[src/rtl/z80_snoop_pkg.sv]
// z80_snoop_pkg: shared FSM encoding, bus-strobe decode constants and field widths for Z80 snooping blocks
package z80_snoop_pkg;
    localparam int BYTE_W = 8;
    localparam int IDX_W = 3;
    localparam int HIT_W = 16;
    localparam int TMR_W = 8;
    localparam logic [2:0] FETCH_STROBES = 3'b000;
    localparam logic [2:0] INTACK_STROBES = 3'b001;
    localparam logic [1:0] IO_STROBES = 2'b10;
    typedef enum logic [2:0] {
        S_IDLE,
        S_OP1,
        S_PFX,
        S_OP2,
        S_ARMED,
        S_IOCYC
    } state_t;
endpackage

[src/rtl/z80_m1_fetch_tracker.sv]
// z80_m1_fetch_tracker: detects opcode fetch start/end and latches the fetched opcode byte
module z80_m1_fetch_tracker
    import z80_snoop_pkg::*;
(
    input  logic              clk,
    input  logic              reset,
    input  logic              m1_n,
    input  logic              mreq_n,
    input  logic              iorq_n,
    input  logic              rd_n,
    input  logic [BYTE_W-1:0] di,
    output logic              fetch_start,
    output logic              fetch_end,
    output logic [BYTE_W-1:0] opcode
);
    logic in_fetch;
    logic fetch;
    always_comb begin
        fetch = ({m1_n, mreq_n, rd_n} == FETCH_STROBES) && ({m1_n, iorq_n, mreq_n} != INTACK_STROBES);
        fetch_start = fetch && !in_fetch;
        fetch_end = in_fetch && m1_n;
    end
    always_ff @(posedge clk) begin
        if (reset) begin
            in_fetch <= 1'b0;
            opcode <= '0;
        end else if (fetch) begin
            in_fetch <= 1'b1;
            opcode <= di;
        end else if (m1_n) begin
            in_fetch <= 1'b0;
        end
    end
endmodule

[src/rtl/z80_io_patch.sv]
// z80_io_patch: arms a data replacement after a matching opcode fetch and applies it to the next I/O cycle
module z80_io_patch
    import z80_snoop_pkg::*;
#(
    parameter int                   N_RULES     = 2,
    parameter logic [N_RULES*8-1:0] RULE_PFX    = {8'hED, 8'hED},
    parameter logic [N_RULES-1:0]   RULE_PFX_EN = 2'b11,
    parameter logic [N_RULES*8-1:0] RULE_OP     = {8'h71, 8'h71},
    parameter logic [N_RULES*8-1:0] RULE_DATA   = {8'hFF, 8'h00},
    parameter int                   ARM_TIMEOUT = 16
) (
    input  logic               clk,
    input  logic               reset,
    input  logic               m1_n,
    input  logic               mreq_n,
    input  logic               iorq_n,
    input  logic               rd_n,
    input  logic               wr_n,
    input  logic [BYTE_W-1:0]  di,
    input  logic [BYTE_W-1:0]  cpu_dout,
    input  logic [N_RULES-1:0] rule_en,
    output logic [BYTE_W-1:0]  dout,
    output logic               patch_active,
    output logic [IDX_W-1:0]   patch_idx,
    output logic [HIT_W-1:0]   hit_count
);
    state_t state_q, state_d;
    logic fetch_start, fetch_end;
    logic [BYTE_W-1:0] opcode, pfx_q, data_q, single_data, double_data;
    logic [IDX_W-1:0] idx_q, single_idx, double_idx;
    logic [TMR_W-1:0] tmr_q;
    logic single_hit, pfx_hit, double_hit;
    logic unused_wr;
    assign unused_wr = wr_n;
    z80_m1_fetch_tracker u_fetch (
        .clk        (clk),
        .reset      (reset),
        .m1_n       (m1_n),
        .mreq_n     (mreq_n),
        .iorq_n     (iorq_n),
        .rd_n       (rd_n),
        .di         (di),
        .fetch_start(fetch_start),
        .fetch_end  (fetch_end),
        .opcode     (opcode)
    );
    always_comb begin
        single_hit = 1'b0;
        pfx_hit = 1'b0;
        double_hit = 1'b0;
        single_idx = '0;
        double_idx = '0;
        single_data = '0;
        double_data = '0;
        for (int i = N_RULES - 1; i >= 0; i--) begin
            if (rule_en[i] && !RULE_PFX_EN[i] && RULE_OP[i*8+:8] == opcode) begin
                single_hit = 1'b1;
                single_idx = IDX_W'(i);
                single_data = RULE_DATA[i*8+:8];
            end
            if (rule_en[i] && RULE_PFX_EN[i] && RULE_PFX[i*8+:8] == opcode)
                pfx_hit = 1'b1;
            if (rule_en[i] && RULE_PFX_EN[i] && RULE_PFX[i*8+:8] == pfx_q && RULE_OP[i*8+:8] == opcode) begin
                double_hit = 1'b1;
                double_idx = IDX_W'(i);
                double_data = RULE_DATA[i*8+:8];
            end
        end
    end
    always_comb begin
        state_d = state_q;
        case (state_q)
            S_IDLE:  state_d = fetch_start ? S_OP1 : S_IDLE;
            S_OP1:   state_d = !fetch_end ? S_OP1 : single_hit ? S_ARMED : pfx_hit ? S_PFX : S_IDLE;
            S_PFX:   state_d = fetch_start ? S_OP2 : S_PFX;
            S_OP2:   state_d = !fetch_end ? S_OP2 : double_hit ? S_ARMED : S_IDLE;
            S_ARMED: state_d = fetch_start ? S_IDLE
                             : ({m1_n, iorq_n} == IO_STROBES) ? S_IOCYC
                             : (tmr_q == TMR_W'(ARM_TIMEOUT - 1)) ? S_IDLE : S_ARMED;
            S_IOCYC: state_d = iorq_n ? S_IDLE : S_IOCYC;
            default: state_d = S_IDLE;
        endcase
    end
    always_ff @(posedge clk) begin
        if (reset) begin
            state_q <= S_IDLE;
            tmr_q <= '0;
            pfx_q <= '0;
            idx_q <= '0;
            data_q <= '0;
            hit_count <= '0;
        end else begin
            state_q <= state_d;
            tmr_q <= (state_q == S_ARMED && state_d == S_ARMED) ? tmr_q + 1'b1 : '0;
            if (state_q == S_OP1 && fetch_end)
                pfx_q <= opcode;
            if (state_d == S_ARMED && state_q != S_ARMED) begin
                idx_q <= (state_q == S_OP2) ? double_idx : single_idx;
                data_q <= (state_q == S_OP2) ? double_data : single_data;
            end
            if (state_q == S_IOCYC && iorq_n && hit_count != '1)
                hit_count <= hit_count + 1'b1;
        end
    end
    always_comb begin
        patch_active = (state_q == S_ARMED) || (state_q == S_IOCYC);
        dout = patch_active ? data_q : cpu_dout;
        patch_idx = patch_active ? idx_q : '0;
    end
endmodule

[config.mk]
export PLATFORM = asap7
export DESIGN_NAME = z80_io_patch
export DESIGN_NICKNAME = d
export VERILOG_FILES = /design/src/rtl/z80_snoop_pkg.sv /design/src/rtl/z80_m1_fetch_tracker.sv /design/src/rtl/z80_io_patch.sv
export SDC_FILE = /design/constraint.sdc
export NUM_CORES = 1
export LEC_CHECK = 0
export BUFFER_PORTS_ARGS = -buffer_cell BUFx4_ASAP7_75t_R
export CAP_MARGIN = 5
export CELL_PAD_IN_SITES_DETAIL_PLACEMENT = 1
export CELL_PAD_IN_SITES_GLOBAL_PLACEMENT = 1
export CORE_MARGIN = 0.75
export CORE_UTILIZATION = 46
export CORNER = TC
export DETAILED_ROUTE_END_ITERATION = 8
export PLACE_DENSITY = 0.93
export SYNTH_ARGS = -nofsm -noshare
export SYNTH_HDL_FRONTEND = slang
export SYNTH_HIERARCHICAL = 1
export SYNTH_MINIMUM_KEEP_SIZE = 0
export SYNTH_SLANG_ARGS = --single-unit
[constraint.sdc]
# times in ps, capacitances in fF
create_clock -name clk -period 670 [get_ports clk]
set_input_delay 0 -clock clk [delete_from_list [all_inputs] [get_ports clk]]
set_output_delay 0 -clock clk [all_outputs]
set_load 0.5 [all_outputs]
==> out/results.tsv, run 1 <==
stage	metric	value	unit
routing	Vias/cell	6.49	
timing	Hold Slack	2.83	ps
critical_path	largest stage delay on the critical path	89	ps
timing	fin crit period	309	ps
routing	antenna-violating nets left	0	
placement	area of placed instances	38.3	um^2
timing	fin. max-slew vios	0	
clock_network	CTS Root Cell	BUFx2	
outcome	outcome	finished, final reports clean	
logic_synthesis	Post-Syn Area	32.5	um^2
timing	final setup violation count	0	
clock_network	clk sink count	45	
power	leakage	40.1	nW
timing	Setup Skew	6.78	ps
floorplan	Die W	9.90	um
floorplan	Die Ht	9.90	um
run	Max Cap Violations	0	
routing	DRC errors left	0	
layout	fin area	41.2	um^2
layout	post-layout util	0.607	
placement	pre-CTS setup slack	365	ps
routing	total routed wirelength	736	um
critical_path	critical path startpoint category	register	
floorplan	cell row count	30	
routing	drt wl/cell	1.87	um
layout	Layout fillers	536	
timing	Tcrit/Tclk final	0.461	
critical_path	slowest CP cell	OR4x1	
placement	Final Wtd Congestion	0.532	
placement	hpwl dp	487	um
timing	Setup TNS	0	ps
critical_path	CP cell instances	INVx1, AND2x2, INVx1, OR4x1, OR4x1, NOR2x1, OA21x2	
critical_path	crit-path max FO	17	
critical_path	R2R Setup Slk	361	ps
timing	PnR worst setup slack	361	ps
placement	DP Cell Count	359	
logic_synthesis	Post-Syn Area per Cell	0.125	um^2
critical_path	worst path bufs/invs	2	
clock_network	CTS tree	done	
layout	Final Non-Filler Cells	393	
logic_synthesis	number of synthesized register bits	45	
timing	Final Hold Vio Count	0	
logic_synthesis	warnings from Yosys	33	
power	PwrDens	3600	nW/um^2
layout	synth-to-layout area growth	26.7	%
floorplan	I/O Pins	53	
layout	ant diodes	0	
grt	GR Util All Layers	0.0949	
floorplan	Initial Util	0.479	
floorplan	Die Footprint	98.1	um^2
clock_network	Worst-path clk slew	48	ps
critical_path	crit path DAT	355	ps
timing	Slew Limit Headroom	0.491	
clock_network	latest clock arrival within the worst-skew pair	59	ps
logic_synthesis	sequential element share of the synthesized area	0.404	
critical_path	Worst EP required	715	ps
layout	NumNets Final	357	
critical_path	delay-heaviest family, CP	simple AND/OR/NAND/NOR gates	
hold_path	worst hold path class	in -> reg	
clock_network	CTS Buf Count	5	
power	Max rail drop VDD	1250	uV
critical_path	Setup CP Type	reg -> reg	
clock_network	H-Tree Depth	2	
grt	first-pass GRT wire length	1.20	mm
grt	vias in the first global route	2652	
grt	largest net degree at the start of global routing	27	
grt	overflow left after global routing	0	
timing	FMAX	3230	MHz
logic_synthesis	Cells after Synth	259	
logic_synthesis	Yosys cell types	28	
timing	worst slew pin tran	163	ps
routing	iteration count of the initial detailed-routing pass	2	
layout	layout cell share with drive strength beyond 1	0.423	
routing	Via Count	2549	
routing	initial drt markers	62	
timing	RSZ-0062 raised after global routing	false	
placement	# port buffers	49	
power	Tot Pwr	0.148	mW
floorplan	core area	67.8	um^2
clock_network	CTS max path bufs	2	
critical_path	CP endpoint kind	register	
==> repair_timing <==
action | 4_1_cts | 5_1_grt
hold buffers | 26 | 0
setup buffers | 0 | 0
resized for setup | 0 | 0
endpoints found under the setup margin | 0 | 0
hold endpoints to repair | 15 | 0
==> routing by layer <==
layer,vias up,routed length [um],GRT usage
M3,120,419,0.229
M5,0,24,0.0251
M4,33,43,0.0257
M6,0,0,0
M7,-,0,0
M2,1378,248,0.174
M1,1018,-,-
==> worst min-delay path: stages <==
cell    delay [ps]
BUFx2           15
BUFx4           24
INVx1           10
NOR2x1          11
OA21x2          23
==> flip-flops by register name, indices dropped and copies added, names as in the netlist <==
signal            count
hit_count            16
pfx_q                 8
tmr_q                 8
data_q                1
u_fetch/opcode        8
state_q               3
u_fetch/in_fetch      1
==> area by class of cell <==
cell class                 instances  area, um^2  area share
tap                               60        1.75      0.0425
clock inverter                     2       0.175     0.00425
clock buffer                       6       0.802      0.0195
inverter                          45        1.97      0.0478
sequential                        45        13.1       0.319
multi-input combinational        158        16.4       0.397
tie                                2      0.0875     0.00213
timing repair buffer              75        6.90       0.168
==> Yosys cell counts, drive strengths merged <==
master / instances / area, um^2
XNOR2: 7 / 1.12
XOR2: 4 / 0.642
AO21: 11 / 0.962
OAI21: 4 / 0.467
INV: 45 / 1.97
OR4: 11 / 1.12
AND4: 6 / 0.612
NAND3: 1 / 0.160
AND2: 12 / 1.05
OA211: 21 / 2.45
BUF: 10 / 0.991
AND3: 10 / 0.875
AO33: 1 / 0.146
OR3: 11 / 0.977
OA21: 8 / 0.816
NOR2: 9 / 0.787
AOI211: 1 / 0.175
NAND2: 26 / 2.27
NOR3: 2 / 0.321
OR2: 4 / 0.350
TIELO: 1 / 0.0437
AOI21: 1 / 0.117
DFFHQN: 45 / 13.1
OR5: 4 / 0.467
AND5: 4 / 0.467
==> placed cells by master, fill, tap and decap left out, drive strengths merged, types with 2 or more instances in the layout <==
master,n
BUF,81
INV,47
DFFHQN,45
NAND2,26
OA211,21
AND2,12
AO21,11
OR4,11
OR3,11
AND3,10
NOR2,9
OA21,8
XNOR2,7
AND4,6
OR2,4
OR5,4
OAI21,4
XOR2,4
AND5,4
NOR3,2
TIELO,2
==> kinds of logic (layout without fill, tap and decap cells) <==
group,Yosys count,after routing,synth area share
and+or+nand+nor,100,100,0.291
buffers and inverters,55,128,0.0911
AOI/OAI and AO/OA,47,47,0.158
DFF,45,45,0.404
xor gates and xnor gates,11,11,0.0543
other,1,2,0.00135
==> report_power, final <==
group / switching (mW) / internal [mW] / total, mW / leakage, nW
clock: 0.0286 / 0.0240 / 0.0527 / 1.26
sequential: 0.000833 / 0.0799 / 0.0807 / 9.88
combinational: 0.00583 / 0.00882 / 0.0147 / 28.9
==> worst paths after layout <==
kind                                       from                              to  cells past startpoint
hold / removal                            di[6]  u_fetch/opcode[6]$_SDFFE_PP0P_                      5
setup / recovery  u_fetch/in_fetch$_SDFFE_PP0P_           state_q[1]$_SDFF_PP0_                      7
hold reg to reg             tmr_q[3]$_SDFF_PP0_             tmr_q[3]$_SDFF_PP0_                      2
setup reg to reg  u_fetch/in_fetch$_SDFFE_PP0P_           state_q[1]$_SDFF_PP0_                      7
No activity file was read; power rests on OpenSTA's default activity.
==> run 2: changes to the inputs <==
--- a/config.mk
+++ b/config.mk
@@ -5,15 +5,16 @@
 export SDC_FILE = /design/constraint.sdc
 export NUM_CORES = 1
 export LEC_CHECK = 0
+export ABC_AREA = 1
 export BUFFER_PORTS_ARGS = -buffer_cell BUFx4_ASAP7_75t_R
 export CAP_MARGIN = 5
 export CELL_PAD_IN_SITES_DETAIL_PLACEMENT = 1
 export CELL_PAD_IN_SITES_GLOBAL_PLACEMENT = 1
 export CORE_MARGIN = 0.75
-export CORE_UTILIZATION = 46
+export CORE_UTILIZATION = 40
 export CORNER = TC
 export DETAILED_ROUTE_END_ITERATION = 8
-export PLACE_DENSITY = 0.93
+export PLACE_DENSITY = 0.84
 export SYNTH_ARGS = -nofsm -noshare
 export SYNTH_HDL_FRONTEND = slang
 export SYNTH_HIERARCHICAL = 1
==> constraint.sdc (replaced) <==
# times in ps, capacitances in fF
create_clock -name clk -period 270 [get_ports clk]
set_input_delay 0 -clock clk [delete_from_list [all_inputs] [get_ports clk]]
set_output_delay 0 -clock clk [all_outputs]
set_load 0.5 [all_outputs]
==> run 2 against run 1 <==
  * Wire length grew 10%
  * First-iteration DRC count is 61% lower
  * Utilization is 7.9 points lower
  * Register-to-register slack got worse by 350 ps
  * Area after synthesis rose by 25%
  * Sequential share of layout area down 7.1 points
  * Critical path type is now reg -> out
  * Worst hold slack got worse by 1.6 ps
  * Largest cell class unchanged
  * Clock power increased by 77%
  * Design area up 29%
  * Die area is 37% higher
==> out/results.tsv, run 2 <==
stage	metric	value	unit	change
layout	multi-input logic area	23.8	um^2	+45%
grt	overflow left after global routing	0		unchanged
clock_network	CTS tree	done		
logic_synthesis	post-synthesis adder-cell area fraction	0		unchanged
logic_synthesis	Post-synth top cells	DFFHQNx1 (45), INVx1 (38), NAND2x1 (35)		
critical_path	Crit Reg-Reg Startpoint	state_q[2]$_SDFF_PP0_		
logic_synthesis	largest family of logic cells by synthesized area	simple AND/OR/NAND/NOR gates		
timing	Slew Limit Headroom	0.673		+0.182
layout	max reg flops	16		unchanged
layout	commonest non-fill, non-tap cell in the layout	BUFx4		
logic_synthesis	Yosys cell types	38		+36%
grt	GR Util M3	0.177		-0.0525
grt	vias in the first global route	3048		+15%
floorplan	cell row count	37		+23%
logic_synthesis	prevailing post-synth register cell	DFFHQNx1		
layout	most frequent cells in the layout	BUFx4 (49), BUFx2 (45), DFFHQNx1 (44)		
logic_synthesis	Cells after Synth	318		+23%
grt	largest net degree at the start of global routing	13		-52%
routing	Via Count	2910		+14%
layout	fin area	53.0	um^2	+29%
critical_path	worst path bufs/invs	3		+1
timing	Setup Skew	6.74	ps	-0.0380 ps
layout	NumNets Final	453		+27%
clock_network	latest clock arrival within the worst-skew pair	57	ps	about the same
hold_path	worst hold path class	in -> reg		
logic_synthesis	Compound-Gate Fraction of Synth Area	0.188		+0.0302
routing	total routed wirelength	813	um	+10%
routing	initial drt markers	24		-61%
logic_synthesis	sequential element share of the synthesized area	0.323		-0.0814
grt	M4 Track Usage GR	0.0220		-0.00364
logic_synthesis	number of synthesized register bits	45		unchanged
clock_network	H-Tree Depth	2		unchanged
power	PwrDens	6340	nW/um^2	+76%
timing	fin crit period	258	ps	
floorplan	Die Footprint	134	um^2	+37%
logic_synthesis	Synth top area share	0.323		-0.0814
grt	grt peak-use layer	M3		
grt	first-pass GRT wire length	1.36	mm	+13%
outcome	outcome	finished, final reports clean		
timing	final setup violation count	0		unchanged
timing	Tcrit/Tclk final	0.956		
critical_path	delay-heaviest family, CP	buffers and inverters		
logic_synthesis	Post-Syn Area per Cell	0.128	um^2	+2.0%
critical_path	CP endpoint kind	output pin		
timing	Setup TNS	0	ps	unchanged
layout	register area	13.1	um^2	+0.11%
timing	Final Hold Vio Count	0		unchanged
logic_synthesis	count leader, synth	DFFHQNx1		
layout	layout cell share with drive strength beyond 1	0.448		+0.0241
critical_path	CP cell instances	INVx2, NAND2x2, BUFx6f, NOR2x1, AO21x1, BUFx4		
critical_path	Setup CP Type	reg -> out		
clock_network	CTS max path bufs	2		unchanged
routing	iteration count of the initial detailed-routing pass	3		+1
critical_path	crit-path max FO	11		-6
layout	synth-to-layout area growth	30.2	%	
logic_synthesis	Post-synth ARST share	0		unchanged
grt	GR Util All Layers	0.0768		-0.0181
clock_network	clk sink count	45		unchanged
logic_synthesis	area leader, netlist	DFFHQNx1		
placement	# port buffers	49		unchanged
routing	antenna-violating nets left	0		unchanged
logic_synthesis	XOR/XNOR Fraction of Synth Area	0.0513		-0.00305
power	Tot Pwr	0.336	mW	+130%
placement	Final Wtd Congestion	0.500		-6.1%
placement	area of placed instances	48.2	um^2	+26%
timing	worst slew pin tran	105	ps	-58.2 ps
logic_synthesis	top post-synthesis cells by area	DFFHQNx1 (32%), NAND2x1 (7.5%), AOI21x1 (6.0%)		
clock_network	CTS Root Cell	BUFx2		
layout	Layout fillers	730		+36%
placement	hpwl dp	575	um	+18%
routing	Vias/cell	5.79		-11%
critical_path	slowest CP cell	DFFHQNx1		
floorplan	I/O Pins	53		unchanged
clock_network	CTS Buf Count	5		unchanged
critical_path	critical path startpoint category	register		
critical_path	CP startpoint	state_q[2]$_SDFF_PP0_		
layout	ant diodes	0		unchanged
logic_synthesis	warnings from Yosys	33		unchanged
routing	drt wl/cell	1.62	um	-14%
critical_path	crit path DAT	258	ps	-96 ps
power	leakage	52.7	nW	+31%
clock_network	Worst-path clk slew	41	ps	-7 ps
logic_synthesis	Simple-Gate Fraction of Synth Area	0.337		+0.0453
grt	M2 Usage GRT	0.151		-0.0225
logic_synthesis	Post-Syn Area	40.7	um^2	+25%
timing	fin. max-slew vios	0		unchanged
hold_path	worst hold start	rd_n		
floorplan	Die Ht	11.6	um	+17%
floorplan	Die W	11.6	um	+17%
critical_path	largest stage delay on the critical path	67	ps	-22 ps
timing	FMAX	3870	MHz	
power	Max rail drop VDD	1930	uV	+55%
floorplan	Initial Util	0.405		-0.0737
critical_path	Worst EP required	270	ps	-445 ps
floorplan	core area	100	um^2	+48%
run	Max Cap Violations	0		unchanged
layout	Reg with most FFs	hit_count		
timing	Hold Slack	1.22	ps	-1.60 ps
routing	DRC errors left	0		unchanged
==> run 2: cell types whose count changed after synthesis, sizes merged, moves of 6 or more <==
cell / change
AND2: -6
AOI21: +20
INV: +14
NAND2: +12
NAND3: +13
NOR2: +20
NOR3: +9
OA211: -20
OAI21: +15
OR3: -8
OR4: -9
XOR2: +7
==> run 2: worst paths after layout <==
check | endpoint | slack (ps) | depth (start not counted)
hold reg to reg | pfx_q[1]$_SDFFE_PP0P_ | 52 | 1
setup / recovery | dout[5] | 12 | 6
hold / removal | u_fetch/in_fetch$_SDFFE_PP0P_ | 1 | 4
setup reg to reg | tmr_q[3]$_SDFF_PP0_ | 13 | 9
==> run 2: cell type report <==
type                    instances  area share
tie cells                       2     0.00165
well taps                      74      0.0407
flip-flops and latches         45       0.248
inverters                      59      0.0595
multi-input cells             205       0.449
repair buffers                110       0.190
clock buffers                   8      0.0110
==> run 2: cell families after synthesis <==
logic type | after synthesis
compound gates | 68
xor+xnor | 13
buf+inv | 68
flops | 45
other cells | 1
simple gates | 123
==> run 2: routing by layer <==
| metal | wire length (um) | part of all wire | up-vias |
|---|---|---|---|
| M2 | 305 | 0.38 | 1555 |
| M1 | - | - | 1230 |
| M3 | 439 | 0.54 | 93 |
| M5 | 23 | 0.028 | 0 |
| M4 | 45 | 0.055 | 32 |
| M6 | 0 | 0 | 0 |
| M7 | 0 | 0 | - |
==> run 2: through the flow <==
step                setup slack [ps]  cells  utilization
global placement                5.42    447        0.481
detailed placement             0.360    447        0.481
finish                          11.8    503        0.528
global route                  -0.105    503        0.528
floorplan                      0.611    319            -
CTS                             3.06    496        0.519
==> run 2: repair_timing <==
action                                  4_1_cts  5_1_grt
hold endpoints to repair                     19        0
hold buffers                                 37        0
pin swaps                                     1        5
resized for setup                             3        3
endpoints found under the setup margin       13       18
cloned                                        0        1
setup buffers                                 4        6
==> run 2: where the power goes <==
group	total, mW	switching, mW	internal [mW]
sequential	0.199	0.00108	0.198
combinational	0.0436	0.0207	0.0228
clock	0.0935	0.0638	0.0297
==> run 2: tightest hold or removal path, delay by kind of cell <==
| family | cells | cell delay [ps] |
|---|---|---|
| compound gates | 1 | 22 |
| buf+inv | 2 | 28 |
| simple gates | 1 | 23 |
==> run 3: changes to the inputs <==
--- a/config.mk
+++ b/config.mk
@@ -11,10 +11,10 @@
 export CELL_PAD_IN_SITES_DETAIL_PLACEMENT = 1
 export CELL_PAD_IN_SITES_GLOBAL_PLACEMENT = 1
 export CORE_MARGIN = 0.75
-export CORE_UTILIZATION = 40
+export CORE_UTILIZATION = 45
 export CORNER = TC
 export DETAILED_ROUTE_END_ITERATION = 8
-export PLACE_DENSITY = 0.84
+export PLACE_DENSITY = 0.89
 export SYNTH_ARGS = -nofsm -noshare
 export SYNTH_HDL_FRONTEND = slang
 export SYNTH_HIERARCHICAL = 1
==> constraint.sdc (replaced) <==
# times in ps, capacitances in fF
create_clock -name clk -period 285 [get_ports clk]
set_input_delay 0 -clock clk [delete_from_list [all_inputs] [get_ports clk]]
set_output_delay 0 -clock clk [all_outputs]
set_load 0.5 [all_outputs]
==> run 3 against run 2 <==
  * Sequential cell count is the same
  * Sequential power decreased by 6%
  * Global-route usage up 1.3 points
  * Via count grew 2.2%
  * Utilization rose by 6.6 points
  * Critical path depth up 3
  * Non-clock buffer count fell by 11
  * Die area shrank 9.7%
  * Clock power fell by 1%
==> out/results.tsv, run 3 (same netlist as run 2, synthesis figures left out) <==
stage	metric	value	unit	change
outcome	outcome	finished, final reports clean		
timing	Setup TNS	0	ps	unchanged
critical_path	R2R Setup Slk	11	ps	about the same
critical_path	CP Depth	9		+3
power	PwrDens	6260	nW/um^2	-1.3%
layout	commonest non-fill, non-tap cell in the layout	BUFx4		
routing	antenna-violating nets left	0		unchanged
grt	vias in the first global route	2984		-2.1%
critical_path	delay-heaviest family, CP	simple AND/OR/NAND/NOR gates		
placement	pre-CTS setup slack	14.2	ps	+13.8 ps
critical_path	largest stage delay on the critical path	74	ps	+7 ps
layout	post-layout util	0.594		+0.0659
layout	most frequent cells in the layout	BUFx4 (49), DFFHQNx1 (44), INVx1 (38)		
routing	total routed wirelength	864	um	+6.3%
routing	Via Count	2973		+2.2%
clock_network	clk sink count	45		unchanged
clock_network	Worst-path clk slew	46	ps	+5 ps
routing	iteration count of the initial detailed-routing pass	2		-1
floorplan	Initial Util	0.469		+0.0635
routing	Vias/cell	6.13		+6.0%
clock_network	CTS max path bufs	2		unchanged
clock_network	CTS tree	done		
grt	M2 Usage GRT	0.175		+0.0237
routing	initial drt markers	35		+46%
layout	layout cell share with drive strength beyond 1	0.429		-0.0183
floorplan	Die W	11.0	um	-5.0%
clock_network	latest clock arrival within the worst-skew pair	58	ps	about the same
critical_path	Crit path top cell by count	NOR2x1		
power	Tot Pwr	0.322	mW	-4.0%
timing	Tcrit/Tclk final	0.960		
critical_path	Crit Reg-Reg Startpoint	u_fetch/in_fetch$_SDFFE_PP0P_		
timing	Final Hold Vio Count	0		unchanged
placement	# port buffers	49		unchanged
grt	GR Util M3	0.210		+0.0330
hold_path	worst hold path class	in -> reg		
timing	Setup Skew	8.41	ps	+1.67 ps
timing	RSZ-0062 raised after global routing	false		
clock_network	CTS Root Cell	BUFx2		
timing	final setup violation count	0		unchanged
grt	GR Util All Layers	0.0901		+0.0133
grt	overflow left after global routing	0		unchanged
floorplan	core area	86.8	um^2	-14%
grt	largest net degree at the start of global routing	21		+8
hold_path	worst hold endpoint	state_q[0]$_SDFF_PP0_		
layout	synth-to-layout area growth	26.6	%	
critical_path	Setup CP Type	reg -> reg		
layout	ant diodes	0		unchanged
critical_path	CP endpoint kind	register		
routing	drt wl/cell	1.78	um	+10%
timing	Slew Limit Headroom	0.597		-0.0760
timing	fin. max-slew vios	0		unchanged
timing	FMAX	3650	MHz	
clock_network	CTS Buf Count	5		unchanged
timing	PnR worst setup slack	11.3	ps	-0.467 ps
routing	DRC errors left	0		unchanged
hold_path	worst hold start	iorq_n		
run	Max Cap Violations	0		unchanged
power	leakage	50.1	nW	-4.8%
floorplan	Die Footprint	121	um^2	-9.7%
floorplan	cell row count	34		-8.1%
timing	worst slew pin tran	129	ps	+24.3 ps
grt	M4 Track Usage GR	0.0231		+0.00113
power	Max rail drop VDD	2500	uV	+30%
critical_path	crit-path max FO	8		-3
critical_path	CP cell instances	AND3x2, NOR2x1, NAND2x1, OR2x2, NAND3x1, NOR2x1, OAI21x1, BUFx6f, NOR3x1		
placement	hpwl dp	590	um	+2.6%
critical_path	crit path DAT	315	ps	+57 ps
critical_path	critical path startpoint category	register		
grt	grt peak-use layer	M3		
hold_path	WHS Path Cells	4		unchanged
clock_network	H-Tree Depth	2		unchanged
grt	first-pass GRT wire length	1.42	mm	+4.3%
floorplan	Die Ht	11.0	um	-5.0%
timing	fin crit period	274	ps	
layout	NumNets Final	441		-2.6%
critical_path	Worst EP required	327	ps	+57 ps
layout	max reg flops	16		unchanged
layout	Reg with most FFs	hit_count		
critical_path	slowest CP cell	DFFHQNx1		
critical_path	RR Endpoint	tmr_q[7]$_SDFF_PP0_		
floorplan	I/O Pins	53		unchanged
critical_path	reg2reg path depth	9		unchanged
placement	Final Wtd Congestion	0.528		+5.6%
critical_path	worst path bufs/invs	1		-2
## run 3: cell count changes in the layout (fill, tap and decap cells not counted)
cell	delta
NAND3x2	-1
NOR2x2	-1
BUFx2	-8
BUFx6f	-3
INVx3	+1
NAND3x1	+1
BUFx4f	+1
BUFx3	-2
## run 3: routing by layer
metal | routed length (um) | part of all wire
M6 | 0 | 0
M2 | 317 | 0.37
M3 | 478 | 0.55
M7 | 0 | 0
M5 | 25 | 0.029
M4 | 42 | 0.049
## run 3: cell type report
| type | instances | area [um^2] |
|---|---|---|
| clock buffers | 7 | 0.554 |
| inverters | 59 | 3.15 |
| tie cells | 2 | 0.0875 |
| multi-input cells | 204 | 23.5 |
| repair buffers | 99 | 9.04 |
| flip-flops and latches | 45 | 13.1 |
| fillers | 652 | 35.2 |
| well taps | 68 | 1.98 |
| clock inverters | 1 | 0.0729 |
## run 3: power breakdown
group / internal (mW) / leakage (nW) / total (mW) / switching, mW
logic: 0.0215 / 39.6 / 0.0421 / 0.0205
registers: 0.187 / 9.92 / 0.188 / 0.00110
clock network: 0.0292 / 0.622 / 0.0921 / 0.0629
## run 3: tightest hold or removal path, delay by kind of cell
kind | cells | cell delay, ps
buffers and inverters | 1 | 22
AND/OR/NAND/NOR | 3 | 59
## run 3: timing repair
action | 4_1_cts | 5_1_grt
gates resized for setup | 0 | 2
hold buffers | 31 | 0
setup buffers | 1 | 7
hold endpoints to repair | 17 | 0
setup endpoints to repair | 8 | 18
pin swaps | 0 | 3
## run 3: how the worst max path moves through the flow
stage | start | end | slack, ps
after floorplan | hit_count[0]$_SDFFE_PP0P_ | hit_count[0]$_SDFFE_PP0P_ | 16
after global placement | hit_count[2]$_SDFFE_PP0P_ | hit_count[2]$_SDFFE_PP0P_ | 19
after detailed placement | hit_count[1]$_SDFFE_PP0P_ | hit_count[14]$_SDFFE_PP0P_ | 14
after CTS | state_q[2]$_SDFF_PP0_ | dout[0] | 1
after global routing | hit_count[3]$_SDFFE_PP0P_ | hit_count[14]$_SDFFE_PP0P_ | 0.8
final | u_fetch/in_fetch$_SDFFE_PP0P_ | tmr_q[7]$_SDFF_PP0_ | 11
## run 3: stage by stage
stage / std cells / area, um^2 / hold WS, ps
6_report: 485 / 51.5 / 4.80
4_1_cts: 478 / 50.8 / 0.162
3_5_place_dp: 438 / 47.9 / 38.6
2_1_floorplan: 319 / 40.7 / 12.5
3_3_place_gp: 438 / 47.9 / 37.8
5_1_grt: 485 / 51.5 / 2.31
